Note: the PDK is modified. The flow below ran on ASAP7 with modified .lib files, in which the cells' delays, pin capacitances and power were randomly rescaled. The results are therefore not those of the original ASAP7. The other PDK files (.lef, .gds, wire RC) are unchanged.

===== config.mk =====
export PLATFORM = asap7
export DESIGN_NAME = uart_tx_queue
export DESIGN_NICKNAME = d
export VERILOG_FILES = /design/src/rtl/uart_tx_queue_pkg.sv /design/src/rtl/uart_tx_queue_sync_fifo.sv /design/src/rtl/uart_tx_queue.sv
export SDC_FILE = /design/constraint.sdc
export NUM_CORES = 1
export LEC_CHECK = 0
export BC_NLDM_LIB_FILES = /design/modified/asap7sc7p5t_AO_RVT_FF_nldm_211120.lib /design/modified/asap7sc7p5t_INVBUF_RVT_FF_nldm_220122.lib /design/modified/asap7sc7p5t_OA_RVT_FF_nldm_211120.lib /design/modified/asap7sc7p5t_SIMPLE_RVT_FF_nldm_211120.lib /design/modified/asap7sc7p5t_SEQ_RVT_FF_nldm_220123.lib
export CORE_MARGIN = 1.2
export CORE_UTILIZATION = 40
export CORNER = BC
export DETAILED_ROUTE_END_ITERATION = 16
export DONT_BUFFER_PORTS = 1
export PLACE_DENSITY = 0.66
export SYNTH_ARGS = -nofsm -noshare
export SYNTH_HDL_FRONTEND = slang
export SYNTH_HIERARCHICAL = 1
export SYNTH_MINIMUM_KEEP_SIZE = 0
export SYNTH_SLANG_ARGS = --single-unit

===== constraint.sdc =====
# times in ps, capacitances in fF
create_clock -name clk -period 235 [get_ports clk]
set_input_delay 11.75 -clock clk [delete_from_list [all_inputs] [get_ports clk]]
set_output_delay 11.75 -clock clk [all_outputs]
set_load 2 [all_outputs]

===== src/rtl/uart_tx_queue_pkg.sv =====
// Shared definitions for the UART transmit queue.
//   - UART register offsets and status bit positions as seen on the UART bus.
//   - Encoding of the drain FSM states.
//   - Helper that extracts the TX-busy flag from a status byte.
package uart_tx_queue_pkg;

  localparam logic [4:0] UART_REG_DATA   = 5'd0;
  localparam logic [4:0] UART_REG_STATUS = 5'd4;

  localparam int STAT_TX_BUSY  = 0;
  localparam int STAT_RX_AVAIL = 1;

  typedef enum logic [1:0] {
    ST_IDLE  = 2'd0,
    ST_POLL  = 2'd1,
    ST_SEND  = 2'd2,
    ST_GUARD = 2'd3
  } tx_state_e;

  function automatic logic stat_tx_busy(input logic [7:0] status);
    return status[STAT_TX_BUSY];
  endfunction

endpackage


===== src/rtl/uart_tx_queue_sync_fifo.sv =====
// sync_fifo: single-clock circular-buffer FIFO.
//   clk_i, rst_i    clock, asynchronous active-high reset
//   push_i, data_i  write request and data; ignored while full
//   pop_i           read request; ignored while empty
//   head_o          oldest entry, read from registered storage
//   full_o, empty_o status, combinational from registered pointers
//   level_o         number of stored entries (0..DEPTH)
// Pointers carry one extra wrap bit so full and empty can be told apart
// without a separate counter.
module sync_fifo #(
  parameter int DEPTH = 16,
  parameter int WIDTH = 8,
  parameter int AW    = $clog2(DEPTH)
) (
  input  logic             clk_i,
  input  logic             rst_i,
  input  logic             push_i,
  input  logic [WIDTH-1:0] data_i,
  input  logic             pop_i,
  output logic [WIDTH-1:0] head_o,
  output logic             full_o,
  output logic             empty_o,
  output logic [AW:0]      level_o
);

  logic [WIDTH-1:0] mem_q [DEPTH];
  logic [AW:0]      wptr_q, wptr_d;
  logic [AW:0]      rptr_q, rptr_d;
  logic             do_push;
  logic             do_pop;

  assign full_o  = (wptr_q[AW] != rptr_q[AW]) &&
                   (wptr_q[AW-1:0] == rptr_q[AW-1:0]);
  assign empty_o = (wptr_q == rptr_q);
  assign do_push = push_i && !full_o;
  assign do_pop  = pop_i && !empty_o;

  // Pointer difference modulo 2*DEPTH is the fill level directly.
  assign level_o = wptr_q - rptr_q;
  assign head_o  = mem_q[rptr_q[AW-1:0]];

  always_comb begin
    wptr_d = wptr_q;
    rptr_d = rptr_q;
    if (do_push) wptr_d = wptr_q + 1'b1;
    if (do_pop)  rptr_d = rptr_q + 1'b1;
  end

  always_ff @(posedge clk_i or posedge rst_i) begin
    if (rst_i) begin
      wptr_q <= '0;
      rptr_q <= '0;
    end else begin
      wptr_q <= wptr_d;
      rptr_q <= rptr_d;
    end
  end

  // Storage needs no reset: entries are only visible between the pointers.
  always_ff @(posedge clk_i) begin
    if (do_push) mem_q[wptr_q[AW-1:0]] <= data_i;
  end

endmodule


===== src/rtl/uart_tx_queue.sv =====
// uart_tx_queue: buffered transmit front-end for the memory-mapped UART.
//   clk, rst                       clock, asynchronous active-high reset
//   push_valid/push_data/push_ready producer byte port (valid/ready)
//   level, empty                   queue occupancy
//   u_addr, u_ren, u_wen, u_wdata  UART bus master side (registered)
//   u_rdata, u_rd_valid            UART read response
// Bytes are queued, then drained one at a time: poll the status register
// until TX is idle, write the head byte, and wait GUARD cycles so the
// UART's own busy flag has time to rise before the next poll.
//
//   state    | meaning
//   ---------+-----------------------------------------------------------
//   ST_IDLE  | nothing in flight; issue a status read when queue non-empty
//   ST_POLL  | status read issued; wait for read data
//   ST_SEND  | data write on the bus; head byte popped this cycle
//   ST_GUARD | hold-off after a write until the UART reports busy
module uart_tx_queue
  import uart_tx_queue_pkg::*;
#(
  parameter int DEPTH = 16,
  parameter int AW    = $clog2(DEPTH),
  parameter int GUARD = 2
) (
  input  logic        clk,
  input  logic        rst,
  input  logic        push_valid,
  input  logic [7:0]  push_data,
  output logic        push_ready,
  output logic [AW:0] level,
  output logic        empty,
  output logic [4:0]  u_addr,
  output logic        u_ren,
  input  logic [7:0]  u_rdata,
  input  logic        u_rd_valid,
  output logic        u_wen,
  output logic [7:0]  u_wdata
);

  localparam int GW = $clog2(GUARD + 1);
  localparam logic [GW-1:0] GUARD_LOAD = GW'(GUARD - 1);

  tx_state_e     state_q, state_d;
  logic [GW-1:0] guard_q, guard_d;
  logic [4:0]    addr_q, addr_d;
  logic          ren_q, ren_d;
  logic          wen_q, wen_d;
  logic [7:0]    wdata_q, wdata_d;

  logic          fifo_full;
  logic          fifo_empty;
  logic          fifo_pop;
  logic [7:0]    fifo_head;

  sync_fifo #(
    .DEPTH (DEPTH),
    .WIDTH (8),
    .AW    (AW)
  ) u_fifo (
    .clk_i   (clk),
    .rst_i   (rst),
    .push_i  (push_valid),
    .data_i  (push_data),
    .pop_i   (fifo_pop),
    .head_o  (fifo_head),
    .full_o  (fifo_full),
    .empty_o (fifo_empty),
    .level_o (level)
  );

  assign push_ready = !fifo_full;
  assign empty      = fifo_empty;

  // Bus outputs are registered: each strobe is set on the transition into
  // the state it belongs to, so it is high for exactly one cycle and the
  // address/data stay put between strobes.
  always_comb begin
    state_d  = state_q;
    guard_d  = guard_q;
    addr_d   = addr_q;
    ren_d    = 1'b0;
    wen_d    = 1'b0;
    wdata_d  = wdata_q;
    fifo_pop = 1'b0;

    unique case (state_q)
      ST_IDLE: begin
        if (!fifo_empty) begin
          ren_d   = 1'b1;
          addr_d  = UART_REG_STATUS;
          state_d = ST_POLL;
        end
      end
      ST_POLL: begin
        if (u_rd_valid) begin
          if (stat_tx_busy(u_rdata)) begin
            state_d = ST_IDLE;
          end else begin
            wen_d   = 1'b1;
            addr_d  = UART_REG_DATA;
            wdata_d = fifo_head;
            state_d = ST_SEND;
          end
        end
      end
      ST_SEND: begin
        // Head is non-empty here: only this FSM pops and it polled first.
        fifo_pop = 1'b1;
        guard_d  = GUARD_LOAD;
        state_d  = ST_GUARD;
      end
      ST_GUARD: begin
        if (guard_q == '0) begin
          state_d = ST_IDLE;
        end else begin
          guard_d = guard_q - 1'b1;
        end
      end
      default: state_d = ST_IDLE;
    endcase
  end

  always_ff @(posedge clk or posedge rst) begin
    if (rst) begin
      state_q <= ST_IDLE;
      guard_q <= '0;
      addr_q  <= '0;
      ren_q   <= 1'b0;
      wen_q   <= 1'b0;
      wdata_q <= '0;
    end else begin
      state_q <= state_d;
      guard_q <= guard_d;
      addr_q  <= addr_d;
      ren_q   <= ren_d;
      wen_q   <= wen_d;
      wdata_q <= wdata_d;
    end
  end

  assign u_addr  = addr_q;
  assign u_ren   = ren_q;
  assign u_wen   = wen_q;
  assign u_wdata = wdata_q;

endmodule

===== asap7_excerpts/config.mk =====
# Excerpt of asap7/config.mk
# A value set with ?= is a default, which the design's own settings replace.
export DONT_USE_CELLS          = *x1p*_ASAP7* *xp*_ASAP7*
export DONT_USE_CELLS          += SDF* ICG*
export MIN_ROUTING_LAYER       ?= M2
export MIN_CLK_ROUTING_LAYER   ?= M4
export MAX_ROUTING_LAYER       ?= M7

===== asap7_excerpts/tech.lef =====
# Excerpt of asap7/lef/asap7_tech_1x_201209.lef
LAYER M1
  TYPE ROUTING ;
  DIRECTION VERTICAL ;
  PITCH 0.036 ;
  WIDTH 0.018 ;
END M1
LAYER M2
  TYPE ROUTING ;
  DIRECTION HORIZONTAL ;
  WIDTH 0.018 ;
  PITCH 0.045 0.036 ;
END M2
LAYER M3
  TYPE ROUTING ;
  DIRECTION VERTICAL ;
  PITCH 0.036 ;
  WIDTH 0.018 ;
END M3
LAYER M4
  TYPE ROUTING ;
  DIRECTION HORIZONTAL ;
  PITCH 0.048 ;
  WIDTH 0.024 ;
END M4
LAYER M5
  TYPE ROUTING ;
  DIRECTION VERTICAL ;
  PITCH 0.048 ;
  WIDTH 0.024 ;
END M5
LAYER M6
  TYPE ROUTING ;
  DIRECTION HORIZONTAL ;
  PITCH 0.064 ;
  WIDTH 0.032 ;
END M6
LAYER M7
  TYPE ROUTING ;
  DIRECTION VERTICAL ;
  PITCH 0.064 ;
  WIDTH 0.032 ;
  TYPE ROUTING ;
  DIRECTION VERTICAL ;
END M7
# Excerpt of asap7/lef/asap7sc7p5t_28_R_1x_220121a.lef
SITE asap7sc7p5t
  CLASS CORE ;
  SIZE 0.054 BY 0.270 ;
END asap7sc7p5t

===== asap7_excerpts/setRC.tcl =====
# Excerpt of asap7/setRC.tcl
# kohm/um and fF/um, for estimates until the routed wires are extracted.
set_layer_rc -layer M2 -resistance 4.62311E-02 -capacitance 1.84542E-01
set_layer_rc -layer M3 -resistance 3.63251E-02 -capacitance 1.53955E-01
set_layer_rc -layer M4 -resistance 2.03083E-02 -capacitance 1.89434E-01
set_layer_rc -layer M5 -resistance 1.93005E-02 -capacitance 1.71593E-01
set_layer_rc -layer M6 -resistance 1.18619E-02 -capacitance 1.76146E-01
set_layer_rc -layer M7 -resistance 1.25311E-02 -capacitance 1.47030E-01
set_wire_rc -signal -resistance 3.23151E-02 -capacitance 1.73323E-01
set_wire_rc -clock -resistance 5.13971E-02 -capacitance 1.44549E-01

===== asap7_excerpts/modified/cells.lib =====
/* modified .lib (not the original values) */
/* Excerpt of the modified library that the flow read. It holds, for a selection of cell families,
   the type with the most instances after synthesis of the first run. Some cells of the worst setup
   path after layout of the first run are included. Some of that path's arcs have their delay table,
   with only the index points near the path's slews and loads. Where several tables fit an arc's
   edges, the slowest sets its delay; tables that set no delay on this path are left out. Further
   tables are examples, with their first few index points only. Units and nominal conditions, the
   same in each file, are given once. Other cells, attributes and tables are omitted. */
/* /design/modified/asap7sc7p5t_AO_RVT_FF_nldm_211120.lib (modified) */
library (asap7sc7p5t_AO_RVT_FF_nldm_211120) {
  delay_model : table_lookup;
  capacitive_load_unit (1,ff);
  leakage_power_unit : "1pW";
  time_unit : "1ps";
  voltage_unit : "1V";
  nom_voltage : 0.77;
  lu_table_template (delay_template_7x7_x1) {
    variable_1 : input_net_transition;
    variable_2 : total_output_net_capacitance;
  }
  power_lut_template (power_template_7x7_x1) {
    variable_1 : input_transition_time;
    variable_2 : total_output_net_capacitance;
  }
  cell (AO21x1_ASAP7_75t_R) {
    area : 0.08748;
    leakage_power () {
      value : 95.9577;
    }
    pin (Y) {
      direction : output;
      function : "(A1 * A2) + (B)";
      internal_power () {
        related_pin : "B";
        when : "(!A1 * !A2)";
        rise_power (power_template_7x7_x1) {
          index_1 ("5, 10");
          index_2 ("0.72, 1.44");
          values ( \
            "0.0784747, 0.0821665", \
            "0.0747067, 0.0777445" \
          );
        }
      }
    }
    pin (A1) {
      direction : input;
      capacitance : 0.607608;
    }
    pin (A2) {
      direction : input;
      capacitance : 0.62149;
    }
    pin (B) {
      direction : input;
      capacitance : 0.621774;
    }
  }
  cell (AOI221x1_ASAP7_75t_R) {
    area : 0.20412;
    pin (Y) {
      direction : output;
      function : "(!A1 * !B1 * !C) + (!A1 * !B2 * !C) + (!A2 * !B1 * !C) + (!A2 * !B2 * !C)";
      timing () {
        related_pin : "B1";
        timing_sense : negative_unate;
        timing_type : combinational;
        when : "(A1 * !A2 * B2 * !C)";
        cell_fall (delay_template_7x7_x1) {
          index_1 ("5, 10, 20");
          index_2 ("1.44, 2.88");
          values ( \
            "14.2097, 20.4758", \
            "15.7504, 22.1015", \
            "18.8948, 25.2053" \
          );
        }
      }
    }
    pin (A1) {
      direction : input;
      capacitance : 0.95615;
    }
    pin (A2) {
      direction : input;
      capacitance : 0.911115;
    }
    pin (B1) {
      direction : input;
      capacitance : 0.958497;
    }
    pin (B2) {
      direction : input;
      capacitance : 0.918454;
    }
    pin (C) {
      direction : input;
      capacitance : 0.934274;
    }
  }
}
/* /design/modified/asap7sc7p5t_INVBUF_RVT_FF_nldm_220122.lib (modified) */
library (asap7sc7p5t_INVBUF_RVT_FF_nldm_211120) {
  lu_table_template (delay_template_7x7_x1) {
    variable_1 : input_net_transition;
    variable_2 : total_output_net_capacitance;
  }
  cell (BUFx12f_ASAP7_75t_R) {
    area : 0.26244;
    pin (Y) {
      direction : output;
      function : "A";
      timing () {
        related_pin : "A";
        timing_sense : positive_unate;
        timing_type : combinational;
        cell_rise (delay_template_7x7_x1) {
          index_1 ("10, 20, 40");
          index_2 ("11.52, 23.04, 46.08, 92.16");
          values ( \
            "13.1765, 15.971, 21.0649, 30.8813", \
            "15.3599, 18.1662, 23.2714, 33.0978", \
            "18.3537, 21.2074, 26.3498, 36.2259" \
          );
        }
      }
    }
    pin (A) {
      direction : input;
      capacitance : 2.70582;
    }
  }
  cell (BUFx2_ASAP7_75t_R) {
    area : 0.0729;
    leakage_power () {
      value : 197.441;
    }
    pin (Y) {
      direction : output;
      function : "A";
    }
    pin (A) {
      direction : input;
      capacitance : 0.600124;
    }
  }
  cell (INVx1_ASAP7_75t_R) {
    area : 0.04374;
    leakage_power () {
      value : 73.7126;
    }
    pin (Y) {
      direction : output;
      function : "!A";
      timing () {
        related_pin : "A";
        timing_sense : negative_unate;
        timing_type : combinational;
        cell_rise (delay_template_7x7_x1) {
          index_1 ("5, 10, 20");
          index_2 ("0.72, 1.44, 2.88");
          values ( \
            "4.32437, 5.96865, 9.18842", \
            "5.55498, 7.36882, 10.5741", \
            "7.29653, 9.70586, 13.5024" \
          );
        }
      }
    }
    pin (A) {
      direction : input;
      capacitance : 0.895668;
    }
  }
}
/* /design/modified/asap7sc7p5t_OA_RVT_FF_nldm_211120.lib (modified) */
library (asap7sc7p5t_OA_RVT_FF_nldm_211120) {
  lu_table_template (delay_template_7x7_x1) {
    variable_1 : input_net_transition;
    variable_2 : total_output_net_capacitance;
  }
  power_lut_template (power_template_7x7_x1) {
    variable_1 : input_transition_time;
    variable_2 : total_output_net_capacitance;
  }
  cell (OA21x2_ASAP7_75t_R) {
    area : 0.10206;
    pin (Y) {
      direction : output;
      function : "(A1 * B) + (A2 * B)";
      timing () {
        related_pin : "B";
        timing_sense : positive_unate;
        timing_type : combinational;
        when : "(A1 * A2)";
        cell_fall (delay_template_7x7_x1) {
          index_1 ("10, 20, 40");
          index_2 ("1.44, 2.88");
          values ( \
            "15.1247, 17.3268", \
            "18.3962, 20.6383", \
            "23.2777, 25.6173" \
          );
        }
      }
    }
    pin (A1) {
      direction : input;
      capacitance : 0.661642;
    }
    pin (A2) {
      direction : input;
      capacitance : 0.693884;
    }
    pin (B) {
      direction : input;
      capacitance : 0.680863;
    }
  }
  cell (OAI22x1_ASAP7_75t_R) {
    area : 0.1458;
    leakage_power () {
      value : 232.951;
    }
    pin (Y) {
      direction : output;
      function : "(!A1 * !A2) + (!B1 * !B2)";
      internal_power () {
        related_pin : "B2";
        when : "(!A1 * A2 * !B1)";
        rise_power (power_template_7x7_x1) {
          index_1 ("5, 10, 20");
          index_2 ("0.72, 1.44");
          values ( \
            "0.287332, 0.288095", \
            "0.282409, 0.282644", \
            "0.28152, 0.282091" \
          );
        }
      }
    }
    pin (A1) {
      direction : input;
      capacitance : 1.28147;
    }
    pin (A2) {
      direction : input;
      capacitance : 1.42865;
    }
    pin (B1) {
      direction : input;
      capacitance : 1.1817;
    }
    pin (B2) {
      direction : input;
      capacitance : 1.33671;
    }
  }
}
/* /design/modified/asap7sc7p5t_SIMPLE_RVT_FF_nldm_211120.lib (modified) */
library (asap7sc7p5t_SIMPLE_RVT_FF_nldm_250407) {
  lu_table_template (delay_template_7x7) {
    variable_1 : input_net_transition;
    variable_2 : total_output_net_capacitance;
  }
  cell (AND2x4_ASAP7_75t_R) {
    area : 0.1458;
    pin (Y) {
      direction : output;
      function : "(A * B)";
      timing () {
        related_pin : "B";
        timing_sense : positive_unate;
        timing_type : combinational;
        cell_rise (delay_template_7x7) {
          index_1 ("40, 80, 160");
          index_2 ("2.88, 5.76");
          values ( \
            "25.9371, 29.0127", \
            "31.2202, 34.3253", \
            "37.5376, 40.898" \
          );
        }
      }
    }
    pin (A) {
      direction : input;
      capacitance : 1.3201;
    }
    pin (B) {
      direction : input;
      capacitance : 1.27214;
    }
  }
  cell (AND3x1_ASAP7_75t_R) {
    area : 0.08748;
    cell_leakage_power : 93.4993;
    leakage_power () {
      value : 93.4993;
    }
    pin (Y) {
      direction : output;
      function : "(A * B * C)";
    }
    pin (A) {
      direction : input;
      capacitance : 0.764387;
    }
    pin (B) {
      direction : input;
      capacitance : 0.716563;
    }
    pin (C) {
      direction : input;
      capacitance : 0.755138;
    }
  }
  cell (FAx1_ASAP7_75t_R) {
    area : 0.20412;
    cell_leakage_power : 369.392;
    leakage_power () {
      value : 369.392;
    }
    pin (CON) {
      direction : output;
      function : "(!A * !B) + (!A * !CI) + (!B * !CI)";
      timing () {
        related_pin : "A";
        timing_sense : negative_unate;
        timing_type : combinational;
        cell_rise (delay_template_7x7) {
          index_1 ("5, 10, 20");
          index_2 ("0.72, 1.44, 2.88");
          values ( \
            "16.5744, 21.0347, 29.8572", \
            "18.1725, 22.6477, 31.4964", \
            "21.0958, 25.5708, 34.4418" \
          );
        }
      }
    }
    pin (SN) {
      direction : output;
      function : "(A * B * !CI) + (A * !B * CI) + (!A * B * CI) + (!A * !B * !CI)";
    }
    pin (A) {
      direction : input;
      capacitance : 1.79809;
    }
    pin (B) {
      direction : input;
      capacitance : 1.97294;
    }
    pin (CI) {
      direction : input;
      capacitance : 1.45314;
    }
  }
  cell (NAND2x1_ASAP7_75t_R) {
    area : 0.08748;
    cell_leakage_power : 143.855;
    leakage_power () {
      value : 143.855;
    }
    pin (Y) {
      direction : output;
      function : "(!A) + (!B)";
      timing () {
        related_pin : "A";
        timing_sense : negative_unate;
        timing_type : combinational;
        cell_rise (delay_template_7x7) {
          index_1 ("5, 10");
          index_2 ("0.72, 1.44, 2.88");
          values ( \
            "5.42846, 6.83004, 9.55451", \
            "6.57579, 7.98574, 10.7288" \
          );
        }
      }
    }
    pin (A) {
      direction : input;
      capacitance : 1.24083;
    }
    pin (B) {
      direction : input;
      capacitance : 1.24263;
    }
  }
  cell (NOR2x1_ASAP7_75t_R) {
    area : 0.08748;
    cell_leakage_power : 97.7093;
    leakage_power () {
      value : 97.7093;
    }
    pin (Y) {
      direction : output;
      function : "(!A * !B)";
      timing () {
        related_pin : "A";
        timing_sense : negative_unate;
        timing_type : combinational;
        cell_rise (delay_template_7x7) {
          index_1 ("5, 10, 20");
          index_2 ("0.72, 1.44, 2.88");
          values ( \
            "5.01103, 6.40619, 9.13493", \
            "5.91112, 7.35081, 10.0932", \
            "7.07073, 8.78723, 11.8345" \
          );
        }
      }
    }
    pin (A) {
      direction : input;
      capacitance : 0.936918;
    }
    pin (B) {
      direction : input;
      capacitance : 0.949603;
    }
  }
  cell (OR3x1_ASAP7_75t_R) {
    area : 0.08748;
    cell_leakage_power : 136.877;
    leakage_power () {
      value : 136.877;
    }
    pin (Y) {
      direction : output;
      function : "(A) + (B) + (C)";
    }
    pin (A) {
      direction : input;
      capacitance : 0.568715;
    }
    pin (B) {
      direction : input;
      capacitance : 0.533473;
    }
    pin (C) {
      direction : input;
      capacitance : 0.562253;
    }
  }
  cell (OR5x1_ASAP7_75t_R) {
    area : 0.11664;
    pin (Y) {
      direction : output;
      function : "(A) + (B) + (C) + (D) + (E)";
      timing () {
        related_pin : "A";
        timing_sense : positive_unate;
        timing_type : combinational;
        cell_fall (delay_template_7x7) {
          index_1 ("10, 20, 40");
          index_2 ("0.72, 1.44");
          values ( \
            "31.5006, 35.3824", \
            "34.5625, 38.4434", \
            "40.6565, 44.6072" \
          );
        }
      }
    }
    pin (A) {
      direction : input;
      capacitance : 0.493586;
    }
    pin (B) {
      direction : input;
      capacitance : 0.454556;
    }
    pin (C) {
      direction : input;
      capacitance : 0.452812;
    }
    pin (D) {
      direction : input;
      capacitance : 0.453166;
    }
    pin (E) {
      direction : input;
      capacitance : 0.488635;
    }
  }
  cell (TIEHIx1_ASAP7_75t_R) {
    area : 0.04374;
    cell_leakage_power : 1.75564;
    leakage_power () {
      value : 1.75564;
    }
    pin (H) {
      direction : output;
      function : "1";
    }
  }
  cell (XNOR2x2_ASAP7_75t_R) {
    area : 0.16038;
    cell_leakage_power : 216.111;
    leakage_power () {
      value : 216.111;
    }
    pin (Y) {
      direction : output;
      function : "(A * B) + (!A * !B)";
      timing () {
        related_pin : "A";
        timing_sense : non_unate;
        timing_type : combinational;
        cell_rise (delay_template_7x7) {
          index_1 ("5, 10, 20");
          index_2 ("1.44, 2.88, 5.76");
          values ( \
            "18.0397, 20.0123, 23.5539", \
            "19.0449, 21.0222, 24.5603", \
            "20.8042, 22.779, 26.3262" \
          );
        }
      }
    }
    pin (A) {
      direction : input;
      capacitance : 1.0606;
    }
    pin (B) {
      direction : input;
      capacitance : 0.994053;
    }
  }
}
/* /design/modified/asap7sc7p5t_SEQ_RVT_FF_nldm_220123.lib (modified) */
library (asap7sc7p5t_SEQ_RVT_FF_nldm_220123) {
  lu_table_template (delay_template_7x7) {
    variable_1 : input_net_transition;
    variable_2 : total_output_net_capacitance;
  }
  power_lut_template (passive_power_template_7x1) {
    variable_1 : input_transition_time;
  }
  cell (DFFASRHQNx1_ASAP7_75t_R) {
    area : 0.37908;
    pin (QN) {
      direction : output;
      function : "IQN";
      timing () {
        related_pin : "CLK";
        timing_sense : non_unate;
        timing_type : rising_edge;
        cell_rise (delay_template_7x7) {
          index_1 ("5, 10, 20");
          index_2 ("2.88, 5.76");
          values ( \
            "37.5074, 45.3466", \
            "38.7451, 46.5826", \
            "40.9383, 48.7783" \
          );
        }
      }
    }
    pin (CLK) {
      direction : input;
      capacitance : 0.437742;
    }
    pin (D) {
      direction : input;
      capacitance : 0.542383;
    }
    pin (RESETN) {
      direction : input;
      capacitance : 0.698531;
    }
    pin (SETN) {
      direction : input;
      capacitance : 1.01308;
    }
    ff (IQN,IQNN) {
      clear : "!SETN";
      clocked_on : "CLK";
      next_state : "!D";
      preset : "!RESETN";
    }
  }
  cell (DFFHQNx1_ASAP7_75t_R) {
    area : 0.2916;
    leakage_power () {
      value : 233.582;
    }
    pin (QN) {
      direction : output;
      function : "IQN";
    }
    pin (CLK) {
      direction : input;
      capacitance : 0.454149;
      internal_power () {
        when : "(!D * !QN)";
        fall_power (passive_power_template_7x1) {
          index_1 ("5, 10");
          values ( \
            "0.70074, 0.695084" \
          );
        }
      }
    }
    pin (D) {
      direction : input;
      capacitance : 0.540574;
    }
    ff (IQN,IQNN) {
      clocked_on : "CLK";
      next_state : "!D";
    }
  }
}

# results with the modified .lib
# == The excerpt's cells in the synthesized netlist of the first run ==
# synth_cell_usage
cell,n,area_um2
DFFHQNx1,128,37.325
INVx1,103,4.505
OAI22x1,87,12.685
AO21x1,74,6.474
AND3x1,47,4.112
NAND2x1,47,4.112
BUFx2,46,3.353
DFFASRHQNx1,25,9.477
OR3x1,24,2.100
OA21x2,15,1.531
XNOR2x2,12,1.925
OR5x1,9,1.050
AOI221x1,8,1.633
NOR2x1,5,0.437
BUFx12f,2,0.525
FAx1,2,0.408
TIEHIx1,2,0.087
types not in the excerpt (22),170,18.123
all cells,806,109.860

# == Slew, load and delay along the final worst setup path of the first run ==
# Extracted parasitics: loads include the wires, and delays are computed at the effective capacitance, not at the whole load.
# layout_launch
path_type,reg-to-reg
launch_clk_at_ps,54.1
# layout_arcs
cell,arc,edge_in_out,input_wire_delay_ps,input_slew_ps,fanout,load_cap_fF,arc_delay_ps
DFFASRHQNx1,CLK -> QN,rise -> rise,0.0,10.1,2,3.55,40.4
BUFx6f,A -> Y,rise -> rise,0.4,26.0,8,12.36,16.8
BUFx12f,A -> Y,rise -> rise,3.3,18.3,32,34.26,14.5
AND2x4,B -> Y,rise -> rise,18.3,59.8,1,0.68,26.2
AO21x1,B -> Y,rise -> rise,0.0,8.0,1,1.03,13.0
AOI221x1,B1 -> Y,rise -> fall,0.1,11.3,1,2.07,18.8
AO32x1,B2 -> Y,fall -> fall,0.5,42.7,1,1.47,36.8
OR5x1,A -> Y,fall -> fall,0.3,13.8,1,0.81,33.1
OA21x2,B -> Y,fall -> fall,0.1,14.3,1,0.58,15.2
# layout_capture
arrival_time_ps,291.9
t_required_ps,284.4
setup_slack_ps,-7.5

# results with the modified .lib
==> impl_metrics.env, run 1 <==
export IMPL_hp_class="in -> reg"
export IMPL_cp_data_arrival_time_ps=292
export IMPL_clockBufferDepth=2
export IMPL_num_antenna_cells=0
export IMPL_fillers=1325
export IMPL_synth_compound_area_share_pct=26.34
export IMPL_synth_fa_ha_area_share_pct=0.6105
export IMPL_dr_pass1_iters=4
export IMPL_final_area_sq_um=123.3
export IMPL_cts_tree="built"
export IMPL_numCtsBuffers=17
export IMPL_grt_overflow=0
export IMPL_die_h_um=18.97
export IMPL_hold_path_startpoint="u_rdata[0]"
export IMPL_drive_gt1_share_pct=29.93
export IMPL_power_leakage_nw=129.5
export IMPL_grt_pass1_wl_mm=3.766
export IMPL_p_sw_mw=2.279
export IMPL_ff2ff_setup_slack_ps=-8
export IMPL_dp_hpwl_mm=1.716
export IMPL_drt_initial_drc_count=196
export IMPL_core_sq_um=267.7
export IMPL_num_vias=7735
export IMPL_synth_comb_area_leader="compound AO/OA/AOI/OAI gates"
export IMPL_drc=0
export IMPL_path_delay_family="compound AO/OA/AOI/OAI gates"
export IMPL_hold_violations=0
export IMPL_seqCellArea_sq_um=46.80
export IMPL_endpoint_kind="flip-flop"
export IMPL_ys_seq_area_share_pct=42.60
export IMPL_startpoint_type="flip-flop"
export IMPL_final_antenna_net_count=0
export IMPL_skew_ps=3.690
export IMPL_port_buffers=0
export IMPL_hold_end="u_wen"
export IMPL_reg2reg_from="u_fifo/rptr_q[0]"
export IMPL_yosysUniqueCellTypes=39
export IMPL_rsz0062_at_grt="yes"
export IMPL_start_util_pct=41.04
export IMPL_cts_root_buffer="BUFx4"
export IMPL_syn_area_sq_um=109.9
export IMPL_violations="negative setup slack"
export IMPL_track_usage_pct=8.361
export IMPL_ys_flop_type="DFFHQNx1"
export IMPL_status="complete, but fails checks"
export IMPL_reg2reg_to="u_wdata[7]"
export IMPL_hold_depth=3
export IMPL_setup_ws_ps=-7.514
export IMPL_crit_chain="BUFx6f > BUFx12f > AND2x4 > AO21x1 > AOI221x1 > AO32x1 > OR5x1 > OA21x2"
export IMPL_synth_seq_cells=153
export IMPL_peakVddDrop_mv=22.60
export IMPL_vias_per_cell=7.643
export IMPL_combPwrFrac_pct=44.9
export IMPL_pwr_density_cell_nw_per_um2=44200
export IMPL_cp_depth=8
export IMPL_clk_pin_slew_ps=10
export IMPL_post_drt_wl_per_cell_um=2.468
export IMPL_setup_violations=6
export IMPL_drt_wl_total_mm=2.498
export IMPL_cap_violations=0
export IMPL_die_w_um=18.97
export IMPL_crit_buf_inv=2
export IMPL_area_growth_pct=12.25
export IMPL_io_pins=42
export IMPL_cp_slowest_cell="DFFASRHQNx1"
export IMPL_synthArstFlopShare_pct=16.34
export IMPL_power_frac_clock_pct=14.1
export IMPL_crit_type="reg -> reg"
export IMPL_critPathMaxFanout=32
export IMPL_critical_path_max_stage_delay_ps=40
export IMPL_htreeDepth=4
export IMPL_synth_area_per_cell_sq_um=0.1363
export IMPL_internal_power_mw=3.171
export IMPL_multiInputGateArea_sq_um=52.52
export IMPL_p_sw_share_pct=41.81
export IMPL_rows=60
export IMPL_synthXorXnorAreaFrac_pct=2.654
export IMPL_nNetsFinal=901
export IMPL_cp_required_ps=284
export IMPL_cts_sinks=153
export IMPL_finalCritPeriodShare_pct=103.2
export IMPL_die_area_sq_um=359.9
export IMPL_r2r_cells=8
export IMPL_grt_max_degree=34
export IMPL_placed_cell_area_sq_um=112.7
export IMPL_yosys_area_share_simple_pct=17.65
export IMPL_p_seq_share_pct=41.0
export IMPL_place_ws_ps=8.978
export IMPL_clock_fmax_mhz=4123
export IMPL_netlist_instances=806
export IMPL_yosysWarnings=33
export IMPL_final_util_pct=46.07
export IMPL_grt_pass1_vias=6692
export IMPL_slew_headroom_pct=71.95
export IMPL_gp_congestion=0.5747
export IMPL_worst_pin_slew_ps=89.76
export IMPL_insertion_delay_ps=55
export IMPL_min_period_ps=242.5
export IMPL_drv_slew=0
==> logic make-up after synthesis <==
| kind of cell | after synthesis |
|---|---|
| AND/OR/NAND/NOR | 210 |
| other | 3 |
| XOR/XNOR | 18 |
| adder cells (fa/ha/maj) | 4 |
| flip-flops | 153 |
| AO/OA/AOI/OAI | 238 |
| buffers and inverters | 180 |
==> cells in the final DEF, fill, tap and decap left out, drive strengths merged, types with 8 or more instances in the layout <==
master     Yosys  final
DFFHQN       128    128
DFFASRHQN     25     25
TIEHI          2     25
NAND2         55     55
AO32           8      8
AND3          47     47
XNOR2         13     13
INV          106    115
OR2            8      8
AOI22          8      8
OR5            9      9
OR3           24     24
AOI221         8      8
BUF           74    125
OAI22         87     87
AO21          74     74
AND2          42     42
OA21          15     15
AND4          16     16
OA211         35     35
==> Yosys cell counts (5+ instances only) <==
cell type,number,area [sq um]
BUFx3,22,1.925
AOI22x1,8,1.166
AO21x1,74,6.474
XNOR2x2,12,1.925
OR2x2,8,0.6998
OA211x2,35,4.082
AND2x2,42,3.674
NOR2x1,5,0.4374
OAI22x1,87,12.68
OR3x1,24,2.100
OA21x2,15,1.531
AO32x1,8,0.9331
INVx1,103,4.505
AOI221x1,8,1.633
NAND2x1,47,4.112
AND3x1,47,4.112
OR5x1,9,1.050
NAND2x2,8,1.166
AND4x1,16,1.633
DFFASRHQNx1,25,9.477
BUFx2,46,3.353
DFFHQNx1,128,37.32
==> power by group through the flow <==
stage               Combinational, mW  Clock (mW)  Sequential (mW)
finish                           2.45       0.768             2.23
floorplan                        2.02           0             2.21
global placement                 2.30           0             2.25
global route                     2.56       0.801             2.26
CTS                              2.39       0.774             2.22
detailed placement               2.31           0             2.25
==> cell type report <==
class	count	share of cell area [%]
Clock buffer	23	3.795
Clock inverter	9	0.5439
Inverter	106	3.854
Multi-Input combinational cell	470	42.59
Sequential cell	153	37.95
Tap cell	120	2.838
Tie cell	29	1.029
Timing Repair Buffer	102	7.401
==> worst max path at each step <==
stage	start	end	slack [ps]
final	u_fifo/rptr_q[0]	u_wdata[7]	-8
after global routing	u_fifo/rptr_q[0]	u_wdata[6]	-12
after CTS	u_fifo/rptr_q[0]	level[4]	-8
after detailed placement	u_fifo/rptr_q[1]	u_wdata[4]	9
after global placement	u_fifo/rptr_q[0]	u_wdata[7]	9
after floorplan	u_fifo/rptr_q[0]	level[4]	3
==> stage by stage <==
stage          power (mW)  cells  TNS, ps  hold slack (ps)
2_1_floorplan       4.230    832        0            12.27
3_3_place_gp        4.550    924        0            12.99
3_5_place_dp        4.564    924        0            13.43
4_1_cts             5.386   1009   -23.56          0.08865
5_1_grt             5.624   1012   -73.97           0.7630
6_report            5.450   1012   -33.55            1.843
==> repair_timing <==
item,in CTS,in global routing
hold buffers,44,0
gates resized for setup,6,16
setup buffers,9,4
hold endpoints to repair,150,0
pin swaps,9,21
endpoints found under the setup margin,3,107
==> registers in the layout, indices dropped and copies added, names as in the netlist <==
register	flops
u_ren	1
u_wdata	8
guard_q	2
u_fifo/wptr_q	5
u_wen	1
state_q	2
u_fifo/rptr_q	5
u_fifo/mem_q	128
u_addr	1
==> worst reg2reg max path: cells and delay by family, from the launching register on <==
kind | cells | stage delay (ps)
compound gates | 4 | 84
buf+inv | 2 | 35
flops | 1 | 40
simple gates | 2 | 78
==> per-layer routing <==
metal	wire, um	vias to the layer above	track usage, %	share of wire, %
M1	-	2897	-	-
M2	978	4329	20.33	39
M3	1229	471	16.48	49
M4	241	38	1.977	9.6
M5	49	0	1.956	2.0
M6	0	0	0	0
M7	0	-	0	0
No activity file was read; power rests on OpenSTA's default activity.
==> inputs of run 2 (changes only) <==
--- a/config.mk
+++ b/config.mk
@@ -7,11 +7,11 @@
 export LEC_CHECK = 0
 export BC_NLDM_LIB_FILES = /design/modified/asap7sc7p5t_AO_RVT_FF_nldm_211120.lib /design/modified/asap7sc7p5t_INVBUF_RVT_FF_nldm_220122.lib /design/modified/asap7sc7p5t_OA_RVT_FF_nldm_211120.lib /design/modified/asap7sc7p5t_SIMPLE_RVT_FF_nldm_211120.lib /design/modified/asap7sc7p5t_SEQ_RVT_FF_nldm_220123.lib
 export CORE_MARGIN = 1.2
-export CORE_UTILIZATION = 40
+export CORE_UTILIZATION = 50
 export CORNER = BC
 export DETAILED_ROUTE_END_ITERATION = 16
 export DONT_BUFFER_PORTS = 1
-export PLACE_DENSITY = 0.66
+export PLACE_DENSITY = 0.77
 export SYNTH_ARGS = -nofsm -noshare
 export SYNTH_HDL_FRONTEND = slang
 export SYNTH_HIERARCHICAL = 1
# results with the modified .lib
==> run 2 against run 1 <==
  * The run still ends with negative setup slack unresolved
  * Largest power group unchanged
  * Cell area grew 1.7%
  * Sequential power is essentially flat
  * Wire length shrank 4.6%
  * Clock power rose by 6.1%
  * Critical path type unchanged
  * Worst setup slack worse by 1.2 ps
  * Clock skew up 2.0 ps
  * Via count shrank 0.96%
==> impl_metrics.env, run 2 (synthesis results as in run 1) <==
export IMPL_status="complete, but fails checks"
export IMPL_violations="negative setup slack"
export IMPL_crit_type="reg -> reg"
export IMPL_final_cell_mix="DFFHQNx1, INVx1, OAI22x1"
export IMPL_dp_hpwl_mm=1.618
export IMPL_cts_root_buffer="BUFx4"
export IMPL_grt_max_degree=25
export IMPL_final_antenna_net_count=0
export IMPL_clockBufferDepth=2
export IMPL_die_w_um=17.22
export IMPL_critPathMaxFanout=8
export IMPL_core_sq_um=214.9
export IMPL_cts_sinks=153
export IMPL_grt_overflow=0
export IMPL_peakVddDrop_mv=10.81
export IMPL_post_drt_wl_per_cell_um=2.369
export IMPL_hp_class="in -> reg"
export IMPL_io_pins=42
export IMPL_grt_pass1_vias=6818
export IMPL_grt_pass1_wl_mm=3.602
export IMPL_power_mw=5.599
export IMPL_endpoint_kind="flip-flop"
export IMPL_multiInputGateArea_sq_um=52.23
export IMPL_cap_violations=0
export IMPL_fillers=992
export IMPL_pwr_density_cell_nw_per_um2=44650
export IMPL_largest_reg_flops=128
export IMPL_die_area_sq_um=296.6
export IMPL_power_leakage_nw=136.1
export IMPL_insertion_delay_ps=56
export IMPL_die_h_um=17.22
export IMPL_placed_cell_area_sq_um=112.6
export IMPL_drc=0
export IMPL_finalCritPeriodShare_pct=103.7
export IMPL_final_common_cell="DFFHQNx1"
export IMPL_drt_initial_drc_count=157
export IMPL_rsz0062_at_grt="yes"
export IMPL_clk_pin_slew_ps=11
export IMPL_startpoint_type="flip-flop"
export IMPL_numCtsBuffers=17
export IMPL_skew_ps=5.675
export IMPL_area_growth_pct=14.15
export IMPL_rows=54
export IMPL_drv_slew=0
export IMPL_cp_required_ps=284
export IMPL_setup_ws_ps=-8.682
export IMPL_worst_pin_slew_ps=89.86
export IMPL_track_usage_pct=9.583
export IMPL_start_util_pct=51.11
export IMPL_port_buffers=0
export IMPL_final_area_sq_um=125.4
export IMPL_drt_wl_total_mm=2.383
export IMPL_seqCellArea_sq_um=46.80
export IMPL_drive_gt1_share_pct=30.40
export IMPL_num_antenna_cells=0
export IMPL_min_period_ps=243.7
export IMPL_dr_pass1_iters=4
export IMPL_place_ws_ps=13.21
export IMPL_nNetsFinal=907
export IMPL_vias_per_cell=7.615
export IMPL_gp_congestion=0.5656
export IMPL_cp_data_arrival_time_ps=293
export IMPL_hold_violations=0
export IMPL_slew_headroom_pct=71.92
export IMPL_final_util_pct=58.34
export IMPL_htreeDepth=4
export IMPL_cts_tree="built"
export IMPL_setup_violations=9
export IMPL_clock_fmax_mhz=4104
export IMPL_num_vias=7661
[run 2: per-layer routing]
metal / vias to the layer above / GRT usage [%] / wire (um)
M7: - / 0 / 0
M6: 0 / 0 / 0
M5: 0 / 2.160 / 44
M4: 39 / 2.527 / 293
M3: 540 / 19.03 / 1171
M2: 4172 / 22.99 / 875
M1: 2910 / - / -
[run 2: critical path, cell delays in order (launching register included)]
cell and delay [ps]:
DFFASRHQNx1 35, BUFx6f 14, BUFx12f 12, BUFx12f 13, BUFx12f 14, NAND2x1 4
OA211x2 28, OR3x1 28, AO32x1 28, OR5x1 36, OA21x2 15
[run 2: metrics by stage]
step	hold slack [ps]	TNS (ps)	std cells
after floorplan	12.27	0	832
after global placement	14.80	0	915
after detailed placement	15.62	0	915
after CTS	0.3986	-25.40	998
after global routing	0.8856	-98.28	1006
final	0.6165	-38.81	1006
[run 2: area by class of cell]
class / count / area share (%)
clock buffer: 22 / 3.965
clock inverter: 10 / 0.6278
inverter: 106 / 3.860
multi-input combinational: 470 / 41.65
sequential: 153 / 37.32
tap: 108 / 2.511
tie: 29 / 1.012
timing repair buffer: 108 / 9.057
[run 2: report_power, final]
group          total [mW]  switching, mW  internal, mW
Combinational        2.55           1.49          1.06
Clock               0.815          0.405         0.410
Sequential           2.23          0.418          1.81
[run 2: path summary, 6_finish.rpt]
kind,from,endpoint,slack [ps],depth (start not counted)
hold / removal,push_data[3],u_fifo/mem_q[14][3],0.6,4
setup / recovery,u_fifo/rptr_q[0],u_wdata[3],-9,10
min in group asynchronous,rst,guard_q[0],6,5
hold reg to reg,u_fifo/mem_q[5][6],u_fifo/mem_q[5][6],30,1
setup reg to reg,u_fifo/rptr_q[0],u_wdata[3],-9,10
max in group asynchronous,rst,u_fifo/wptr_q[1],203,7
[run 2: timing repair]
item,4_1_cts,5_1_grt
resized for setup,25,25
setup endpoints to repair,4,103
hold endpoints to repair,145,0
setup buffers,11,5
gates cloned,3,3
pin swaps,15,12
hold buffers,37,0
==> inputs of run 3 (changes only) <==
--- a/config.mk
+++ b/config.mk
@@ -6,12 +6,14 @@
 export NUM_CORES = 1
 export LEC_CHECK = 0
 export BC_NLDM_LIB_FILES = /design/modified/asap7sc7p5t_AO_RVT_FF_nldm_211120.lib /design/modified/asap7sc7p5t_INVBUF_RVT_FF_nldm_220122.lib /design/modified/asap7sc7p5t_OA_RVT_FF_nldm_211120.lib /design/modified/asap7sc7p5t_SIMPLE_RVT_FF_nldm_211120.lib /design/modified/asap7sc7p5t_SEQ_RVT_FF_nldm_220123.lib
+export BUFFER_PORTS_ARGS = -buffer_cell BUFx2_ASAP7_75t_R
+export CELL_PAD_IN_SITES_DETAIL_PLACEMENT = 0
+export CELL_PAD_IN_SITES_GLOBAL_PLACEMENT = 1
 export CORE_MARGIN = 1.2
-export CORE_UTILIZATION = 50
+export CORE_UTILIZATION = 45
 export CORNER = BC
 export DETAILED_ROUTE_END_ITERATION = 16
-export DONT_BUFFER_PORTS = 1
-export PLACE_DENSITY = 0.77
+export PLACE_DENSITY = 0.85
 export SYNTH_ARGS = -nofsm -noshare
 export SYNTH_HDL_FRONTEND = slang
 export SYNTH_HIERARCHICAL = 1
# results with the modified .lib
==> run 3 against run 2 <==
  * The run still ends with negative setup slack unresolved
  * Non-clock buffer count is 20 higher
  * Via count is 0.80% higher
  * Wire length is 2.6% higher
  * First-iteration DRC count is 29% higher
  * Die area is 9.5% higher
  * Utilization is 5.2 points lower
  * Sequential cell count stayed put
  * Power is 0.40% lower
  * Critical path type is now reg -> out
  * Critical endpoint is now level[4]
  * Largest power group unchanged
==> impl_metrics.env, run 3 (synthesis results as in run 1) <==
export IMPL_cp_required_ps=223
export IMPL_place_ws_ps=3.013
export IMPL_post_drt_wl_per_cell_um=2.367
export IMPL_p_sw_share_pct=42.02
export IMPL_grt_pass1_wl_mm=3.663
export IMPL_reg2reg_to="u_wdata[4]"
export IMPL_largest_reg_flops=128
export IMPL_grt_max_degree=30
export IMPL_internal_power_mw=3.233
export IMPL_finalCritPeriodShare_pct=107.7
export IMPL_cp_data_arrival_time_ps=241
export IMPL_cp_slowest_cell="DFFASRHQNx1"
export IMPL_peakVddDrop_mv=15.50
export IMPL_die_h_um=18.02
export IMPL_drc=0
export IMPL_clk_pin_slew_ps=11
export IMPL_status="complete, but fails checks"
export IMPL_power_leakage_nw=145.0
export IMPL_critical_path_max_stage_delay_ps=36
export IMPL_pwr_density_cell_nw_per_um2=43860
export IMPL_final_common_cell="DFFHQNx1"
export IMPL_routed_wl_m4_um=240
export IMPL_violations="negative setup slack"
export IMPL_clock_fmax_mhz=3949
export IMPL_area_growth_pct=15.74
export IMPL_numCtsBuffers=17
export IMPL_combPwrFrac_pct=47.9
export IMPL_crit_chain="BUFx10 > INVx8 > AND2x4 > FAx1 > BUFx3 > MAJx2 > MAJx2 > XNOR2x2 > BUFx3"
export IMPL_track_usage_pct=8.968
export IMPL_fillers=1149
export IMPL_drive_gt1_share_pct=31.88
export IMPL_final_area_sq_um=127.2
export IMPL_dr_wl_m3_mm=1.169
export IMPL_multiInputGateArea_sq_um=52.15
export IMPL_cap_violations=0
export IMPL_final_cell_mix="DFFHQNx1, INVx1, OAI22x1"
export IMPL_setup_ws_ps=-18.20
export IMPL_rsz0062_at_grt="yes"
export IMPL_drt_wl_total_mm=2.445
export IMPL_drt_initial_drc_count=203
export IMPL_crit_type="reg -> out"
export IMPL_slew_headroom_pct=71.84
export IMPL_cts_tree="built"
export IMPL_reg2reg_from="u_fifo/rptr_q[0]"
export IMPL_nNetsFinal=928
export IMPL_num_vias=7722
export IMPL_clockBufferDepth=2
export IMPL_critPathMaxFanout=2
export IMPL_grt_pass1_vias=6779
export IMPL_dr_pass1_iters=4
export IMPL_core_sq_um=239.3
export IMPL_startpoint_type="flip-flop"
export IMPL_power_frac_clock_pct=12.0
export IMPL_start_util_pct=45.90
export IMPL_placed_cell_area_sq_um=115.0
export IMPL_setup_violations=124
export IMPL_ff2ff_setup_slack_ps=-16
export IMPL_die_area_sq_um=324.9
export IMPL_min_period_ps=253.2
export IMPL_r2r_cells=11
export IMPL_rows=57
export IMPL_vias_per_cell=7.475
export IMPL_grt_overflow=0
export IMPL_insertion_delay_ps=55
export IMPL_dp_hpwl_mm=1.651
export IMPL_endpoint_kind="output port"
export IMPL_p_sw_mw=2.343
export IMPL_worst_pin_slew_ps=90.11
export IMPL_wl_m2_um=971
export IMPL_htreeDepth=4
export IMPL_final_antenna_net_count=0
export IMPL_hp_class="in -> reg"
export IMPL_cts_sinks=153
export IMPL_hold_path_startpoint="push_data[3]"
export IMPL_cts_root_buffer="BUFx4"
export IMPL_hold_depth=4
export IMPL_p_seq_share_pct=40.2
export IMPL_gp_congestion=0.5637
export IMPL_io_pins=42
export IMPL_skew_ps=3.797
export IMPL_fin_hold_ws_ps=1.438
export IMPL_drv_slew=0
export IMPL_hold_end="u_fifo/mem_q[13][3]"
export IMPL_die_w_um=18.02
export IMPL_num_antenna_cells=0
export IMPL_seqCellArea_sq_um=46.80
export IMPL_port_buffers=30
export IMPL_hold_violations=0
## run 3: worst max path at each step
stage                startpoint       end  slack [ps]  cells after the start
2_1_floorplan  u_fifo/rptr_q[0]  level[4]           3                      9
3_3_place_gp   u_fifo/rptr_q[0]  level[4]           6                      8
3_5_place_dp   u_fifo/rptr_q[0]  level[4]           3                      8
4_1_cts        u_fifo/rptr_q[0]  level[4]         -18                      9
5_1_grt        u_fifo/rptr_q[0]  level[4]         -26                      9
6_report       u_fifo/rptr_q[0]  level[4]         -18                      9
## run 3: layout make-up
class	instances	area share (%)
multi-input combinational	471	41.02
sequential	153	36.81
timing repair buffer	128	11.23
inverter	106	3.841
clock buffer	20	2.901
tap	114	2.614
tie	29	0.9976
clock inverter	12	0.5963
## run 3: worst max-delay path, delay by kind of cell, from the launching register on
family        cells  cell delay [ps]
flops             1               36
buf+inv           4               50
fa+ha+maj         3               60
xor+xnor          1               22
simple gates      1               16
## run 3: power by group through the flow
stage	logic (mW)	clock network [mW]	registers (mW)
finish	2.67	0.667	2.24
global route	2.78	0.701	2.27
detailed placement	2.39	0	2.26
global placement	2.38	0	2.25
floorplan	2.02	0	2.21
CTS	2.54	0.671	2.23
## run 3: stage by stage
step | total power, mW | instances | utilization, % | TNS [ps]
after global routing | 5.750 | 1033 | 53.13 | -1185
after detailed placement | 4.647 | 949 | 48.04 | 0
after floorplan | 4.230 | 832 | - | 0
after CTS | 5.439 | 1015 | 51.76 | -151.5
final | 5.577 | 1033 | 53.13 | -735.0
after global placement | 4.627 | 949 | 48.04 | 0
## run 3: per-layer routing
metal	global-route usage (%)	up-vias	part of all wire, %
M4	2.390	50	9.8
M7	0	-	0
M2	21.67	4266	40
M1	-	2954	-
M5	2.487	0	2.6
M6	0	0	0
M3	17.39	452	48
## run 3: what timing repair did
action                     CTS  global route
hold endpoints to repair    72             0
gates cloned                 1            10
hold buffers                17             0
setup buffers               16             9
setup endpoints to repair    5           129
pin swaps                   22           112
resized for setup           45            35
